$ cat src/rtl/keypad_pkg.sv
// Shared types and constants for the 4x4 keypad scanner.
// Holds the FSM state encoding, the key map and the default timing constants.
package keypad_pkg;

    localparam int SETTLE_DEF   = 1000;
    localparam int DEBOUNCE_DEF = 500000;

    typedef enum logic [1:0] {
        ST_SCAN       = 2'd0,
        ST_PRESS_DB   = 2'd1,
        ST_HELD       = 2'd2,
        ST_RELEASE_DB = 2'd3
    } state_t;

    // Nibble index is {col, row}; nibble 0 sits in bits [3:0].
    localparam logic [63:0] KEY_MAP = 64'hDCBA_E963_F852_0741;

    function automatic logic [3:0] key_code(input logic [1:0] c, input logic [1:0] r);
        int idx;
        idx = {28'd0, c, r};
        return KEY_MAP[idx*4 +: 4];
    endfunction

endpackage

$ cat src/rtl/sync_2ff.sv
// Two-flop synchronizer for asynchronous level inputs.
// Resets to all-ones so idle (active-low) lines read as released.
module sync_2ff #(
    parameter int WIDTH = 4
) (
    input  logic             clk,
    input  logic             rst,
    input  logic [WIDTH-1:0] d,
    output logic [WIDTH-1:0] q
);

    logic [WIDTH-1:0] r_meta;
    logic [WIDTH-1:0] r_sync;

    always_ff @(posedge clk) begin
        if (rst) begin
            r_meta <= '1;
            r_sync <= '1;
        end else begin
            r_meta <= d;
            r_sync <= r_meta;
        end
    end

    assign q = r_sync;

endmodule

$ cat src/rtl/keypad_scanner.sv
// 4x4 matrix keypad scanner: walks active-low columns, debounces press and
// release on the synchronized rows, and reports the hex code of the held key.
module keypad_scanner
    import keypad_pkg::*;
#(
    parameter int SETTLE_CYCLES   = SETTLE_DEF,
    parameter int DEBOUNCE_CYCLES = DEBOUNCE_DEF
) (
    input  logic       clk,
    input  logic       rst,
    input  logic [3:0] row,
    output logic [3:0] col,
    output logic [3:0] dec,
    output logic       button_pressed,
    output logic       key_strobe
);

    localparam int CNT_MAX = (SETTLE_CYCLES > DEBOUNCE_CYCLES) ? SETTLE_CYCLES : DEBOUNCE_CYCLES;
    localparam int CNT_W   = $clog2(CNT_MAX + 1);
    localparam logic [CNT_W-1:0] SETTLE_LAST = CNT_W'(SETTLE_CYCLES - 1);
    localparam logic [CNT_W-1:0] DEB_LAST    = CNT_W'(DEBOUNCE_CYCLES - 1);

    function automatic logic [CNT_W-1:0] sat_inc(input logic [CNT_W-1:0] v);
        return (v == {CNT_W{1'b1}}) ? v : v + 1'b1;
    endfunction

    // Returns {valid, index}; valid only when exactly one row is low.
    function automatic logic [2:0] single_low(input logic [3:0] v);
        case (v)
            4'b1110: return 3'b100;
            4'b1101: return 3'b101;
            4'b1011: return 3'b110;
            4'b0111: return 3'b111;
            default: return 3'b000;
        endcase
    endfunction

    state_t           r_state,   w_state_n;
    logic [CNT_W-1:0] r_cnt,     w_cnt_n;
    logic [1:0]       r_col_idx, w_col_n;
    logic [1:0]       r_row_idx, w_row_n;
    logic [3:0]       r_dec,     w_dec_n;
    logic             r_pressed, w_pressed_n;
    logic             r_strobe,  w_strobe_n;
    logic [3:0]       w_rsync;
    logic [3:0]       w_row_pat;
    logic [2:0]       w_hit;

    sync_2ff #(.WIDTH(4)) u_row_sync (
        .clk (clk),
        .rst (rst),
        .d   (row),
        .q   (w_rsync)
    );

    assign w_hit     = single_low(w_rsync);
    assign w_row_pat = ~(4'b0001 << r_row_idx);

    always_ff @(posedge clk) begin
        if (rst) begin
            r_state   <= ST_SCAN;
            r_cnt     <= '0;
            r_col_idx <= 2'd0;
            r_row_idx <= 2'd0;
            r_dec     <= 4'h0;
            r_pressed <= 1'b0;
            r_strobe  <= 1'b0;
        end else begin
            r_state   <= w_state_n;
            r_cnt     <= w_cnt_n;
            r_col_idx <= w_col_n;
            r_row_idx <= w_row_n;
            r_dec     <= w_dec_n;
            r_pressed <= w_pressed_n;
            r_strobe  <= w_strobe_n;
        end
    end

    always_comb begin
        w_state_n   = r_state;
        w_cnt_n     = r_cnt;
        w_col_n     = r_col_idx;
        w_row_n     = r_row_idx;
        w_dec_n     = r_dec;
        w_pressed_n = r_pressed;
        w_strobe_n  = 1'b0;
        case (r_state)
            ST_SCAN: begin
                if (r_cnt >= SETTLE_LAST) begin
                    w_cnt_n = '0;
                    if (w_hit[2]) begin
                        w_row_n   = w_hit[1:0];
                        w_state_n = ST_PRESS_DB;
                    end else begin
                        w_col_n = r_col_idx + 2'd1;
                    end
                end else begin
                    w_cnt_n = sat_inc(r_cnt);
                end
            end
            ST_PRESS_DB: begin
                if (w_rsync == w_row_pat) begin
                    if (r_cnt >= DEB_LAST) begin
                        w_state_n   = ST_HELD;
                        w_cnt_n     = '0;
                        w_dec_n     = key_code(r_col_idx, r_row_idx);
                        w_pressed_n = 1'b1;
                        w_strobe_n  = 1'b1;
                    end else begin
                        w_cnt_n = sat_inc(r_cnt);
                    end
                end else begin
                    // Bounce or extra row: rescan the same column from scratch.
                    w_state_n = ST_SCAN;
                    w_cnt_n   = '0;
                end
            end
            ST_HELD: begin
                if (w_rsync[r_row_idx]) begin
                    w_state_n = ST_RELEASE_DB;
                    w_cnt_n   = '0;
                end
            end
            ST_RELEASE_DB: begin
                if (w_rsync[r_row_idx]) begin
                    if (r_cnt >= DEB_LAST) begin
                        w_state_n   = ST_SCAN;
                        w_cnt_n     = '0;
                        w_col_n     = r_col_idx + 2'd1;
                        w_pressed_n = 1'b0;
                    end else begin
                        w_cnt_n = sat_inc(r_cnt);
                    end
                end else begin
                    w_state_n = ST_HELD;
                    w_cnt_n   = '0;
                end
            end
            default: begin
                w_state_n = ST_SCAN;
                w_cnt_n   = '0;
            end
        endcase
    end

    assign col            = ~(4'b0001 << r_col_idx);
    assign dec            = r_dec;
    assign button_pressed = r_pressed;
    assign key_strobe     = r_strobe;

endmodule
$ cat config.mk
export PLATFORM = ihp-sg13g2
export DESIGN_NAME = keypad_scanner
export DESIGN_NICKNAME = d
export VERILOG_FILES = /design/src/rtl/keypad_pkg.sv /design/src/rtl/sync_2ff.sv /design/src/rtl/keypad_scanner.sv
export SDC_FILE = /design/constraint.sdc
export NUM_CORES = 1
export LEC_CHECK = 0
export BUFFER_PORTS_ARGS = -buffer_cell sg13g2_buf_4
export CAP_MARGIN = 10
export CORE_ASPECT_RATIO = 1.1
export CORE_MARGIN = 22
export CORE_UTILIZATION = 37
export CTS_BUF_LIST = sg13g2_buf_8
export CTS_CLUSTER_SIZE = 5
export DETAILED_ROUTE_END_ITERATION = 12
export GPL_ROUTABILITY_DRIVEN = 0
export PLACE_DENSITY = 0.65
export SKIP_LAST_GASP = 1
export SYNTH_ARGS = -nofsm -noshare
export SYNTH_HDL_FRONTEND = slang
export SYNTH_SLANG_ARGS = --single-unit
$ cat constraint.sdc
create_clock -name clk -period 1.4 [get_ports clk]
set_input_delay 0.42 -clock clk [delete_from_list [all_inputs] [get_ports clk]]
set_output_delay 0.42 -clock clk [all_outputs]
set_load 0.01 [all_outputs]
==> flow_summary.toml <==
[die]
ios = 16
die_h_um = 157
n_tap_cell = 0
die_x_um = 147
dieArea_sq_um = 23100
core_area_sq_um = 11300
initial_core_util_pct = 38.3
row_count = 29

[sta]
skew_ps = 2.02
finalMaxSlewViolations = 0
finalWorstSetupSlack_ps = 67.5
fin_crit_ps = 1330
clock.fmax_ghz = 0.750
slew_headroom_pct = 90.3
rsz0062_at_grt = "true"
drv_fanout = 0
fin_crit_sh_pct = 95.2
finalSetupViolCount = 0
worst_slew_pin_slew_ps = 244
hold_viol_final = 0

[routing]
drtIter0Drc = 200
drc = 0
viasPerCell = 5.65
ant_nets = 0
wl_mm = 7.13
wire_per_inst_um = 19.1
first_pass_iters = 4
via_count = 2114

[power]
p_leak_nw = 399
vdd_drop_max_mv = 4.87
total_power_w = 0.00235
power_density_nw_per_um2 = 449

[cells_and_area]
final_nets = 381
n_fill_cell = 686
syn_to_final_growth_pct = 21.6
antenna_cells = 0
fin_cells = 374
drive_gt1_share_pct = 13.9

[global_routing]
grt_max_degree = 9
grt_pass1_vias = 2108
grt_use_total_pct = 4.57
grt_pass1_wl_mm = 12.0
antenna_found_initial = 0
grt_overflow = 0

[worst_setup_path]
path_depth = 8
crit_required_ps = 1430
crit_fanout = 7
crit_slowest_cell = "or4_1"
crit_arrival_ps = 1360
startpoint_type = "flop"
crit_chain = "or4_1, nor3_2, nand2_1, a221oi_1, buf_2, nor3_2, buf_2, nor4_1"
path_class = "flop to flop"
reg2regPathDepth = 8
cp-end-kind = "flop"
crit_family = "simple AND/OR/NAND/NOR gates"
cpPeakStageDelay_ps = 270
cp.buffers_inverters = 2

[clock_network]
cts_tree = "built"
cts_buffers = 9
clk_latency_ps = 170
clock_path_buffers = 2
cts-root-buf = "buf_8"
path_clk_slew_ps = 30
htree_levels = 3
clkSinkCount = 39

[placement]
place_ws_ps = 14.6
dpl.hpwl_mm = 5.35
port_buffers = 15
dp.cells = 354

[logic_synthesis]
synthFlopType = "dfrbpq_1"
synth_top_cell_area_share_pct = 44.3
ys_types = 37
netlist_instances = 277
synth_commonest_cells = "dfrbpq_1 (39), nand2_1 (25), a21oi_1 (24), o21ai_1 (22), nor2_1 (19)"
synth.cell_area_sq_um = 4310
synth_top_cell_by_area = "dfrbpq_1"
synth-seq-cells = 39
seq_area_frac_synth_pct = 44.3
avgSynthCellArea_sq_um = 15.6
ys_warn_count = 1
yosys-top-cells-area = "dfrbpq_1 (44%), a21oi_1 (5.0%), o21ai_1 (4.6%)"
yosysMostFrequentCell = "dfrbpq_1"

[worst_hold_path]
whs_path_depth = 1
hp-class = "flop to flop"

[outcome]
status = "finished, final reports clean"

[job]
drv_cap = 0
==> area by class of cell <==
type	count	area, sq um	area share, %
multi-input cells	208	2130	40.5
repair buffers	66	635	12.1
clock buffers	9	212	4.05
tie cells	39	283	5.40
flip-flops and latches	39	1920	36.6
inverters	12	65.3	1.25
clock inverters	1	5.44	0.104
==> registers in the layout, summed over array words and instances, names as in the netlist <==
signal / cells
r_col_idx: 2
u_row_sync.q: 4
r_state: 2
r_cnt: 19
dec: 4
key_strobe: 1
u_row_sync.r_meta: 4
r_row_idx: 2
button_pressed: 1
==> placed cells by master, fill, tap and decap left out, types with 4 or more instances in the layout <==
cell type	instances
nor4_1	10
buf_4	17
dfrbpq_1	35
o21ai_1	22
or4_1	4
dfrbpq_2	4
xnor2_1	4
inv_1	13
buf_2	9
and3_1	7
nand3_1	8
mux2_1	4
nand4_1	5
nand2_1	25
nor2_1	19
nand3b_1	4
buf_1	39
or2_1	10
and2_1	17
tiehi	39
a221oi_1	6
nor3_1	9
buf_8	10
nor2b_1	7
a21oi_1	23
==> stage by stage <==
step / area [sq um] / utilization (%) / setup TNS (ps) / hold WS, ps
after floorplan: 4590 / - / 0 / 266
after global placement: 4920 / 43.7 / 0 / 269
after detailed placement: 4920 / 43.7 / 0 / 270
after CTS: 5150 / 45.7 / 0 / 281
after global routing: 5250 / 46.6 / -70.4 / 292
final: 5250 / 46.6 / 0 / 278
==> kinds of logic after synthesis <==
kind of cell / after synthesis / synth area share (%)
and+or+nand+nor: 141 / 31.5
buffers and inverters: 29 / 6.64
DFF: 39 / 44.3
AOI/OAI and AO/OA: 57 / 13.1
xor gates and xnor gates: 5 / 1.68
muxes: 5 / 2.57
other: 1 / 0.168
==> path summary, 6_finish.rpt <==
| check | endpoint | startpoint | slack (ps) |
|---|---|---|---|
| setup / recovery | r_cnt[0] | r_cnt[10] | 70 |
| setup reg to reg | r_cnt[0] | r_cnt[10] | 70 |
| hold reg to reg | u_row_sync.q[3] | u_row_sync.r_meta[3] | 280 |
| hold / removal | u_row_sync.q[3] | u_row_sync.r_meta[3] | 280 |
==> metal layers <==
layer | wire length [um] | GRT usage, % | up-vias
Metal1 | - | - | 1165
Metal2 | 3920 | 12.3 | 923
Metal3 | 3070 | 6.73 | 26
Metal4 | 137 | 0 | 0
Metal5 | 0 | 0 | -
==> power by group <==
group	internal (W)	switching, W
Combinational	0.0000320	0.0000439
Sequential	0.00151	0.00000758
Clock	0.000473	0.000289
==> worst register-to-register path: stages, from the launching register on <==
cell and delay [ps]:
dfrbpq_1 170, or4_1 270, nor3_2 90, nand2_1 80, a221oi_1 140, buf_2 130, nor3_2 80, buf_2 110
nor4_1 130
==> what timing repair did <==
item / in CTS / in global routing
resized for setup: 0 / 12
setup endpoints to repair: 1 / 24
gates cloned: 0 / 0
hold buffers: 0 / 0
setup buffers: 2 / 8
pin swaps: 0 / 8
(Power assumes the default switching activity.)
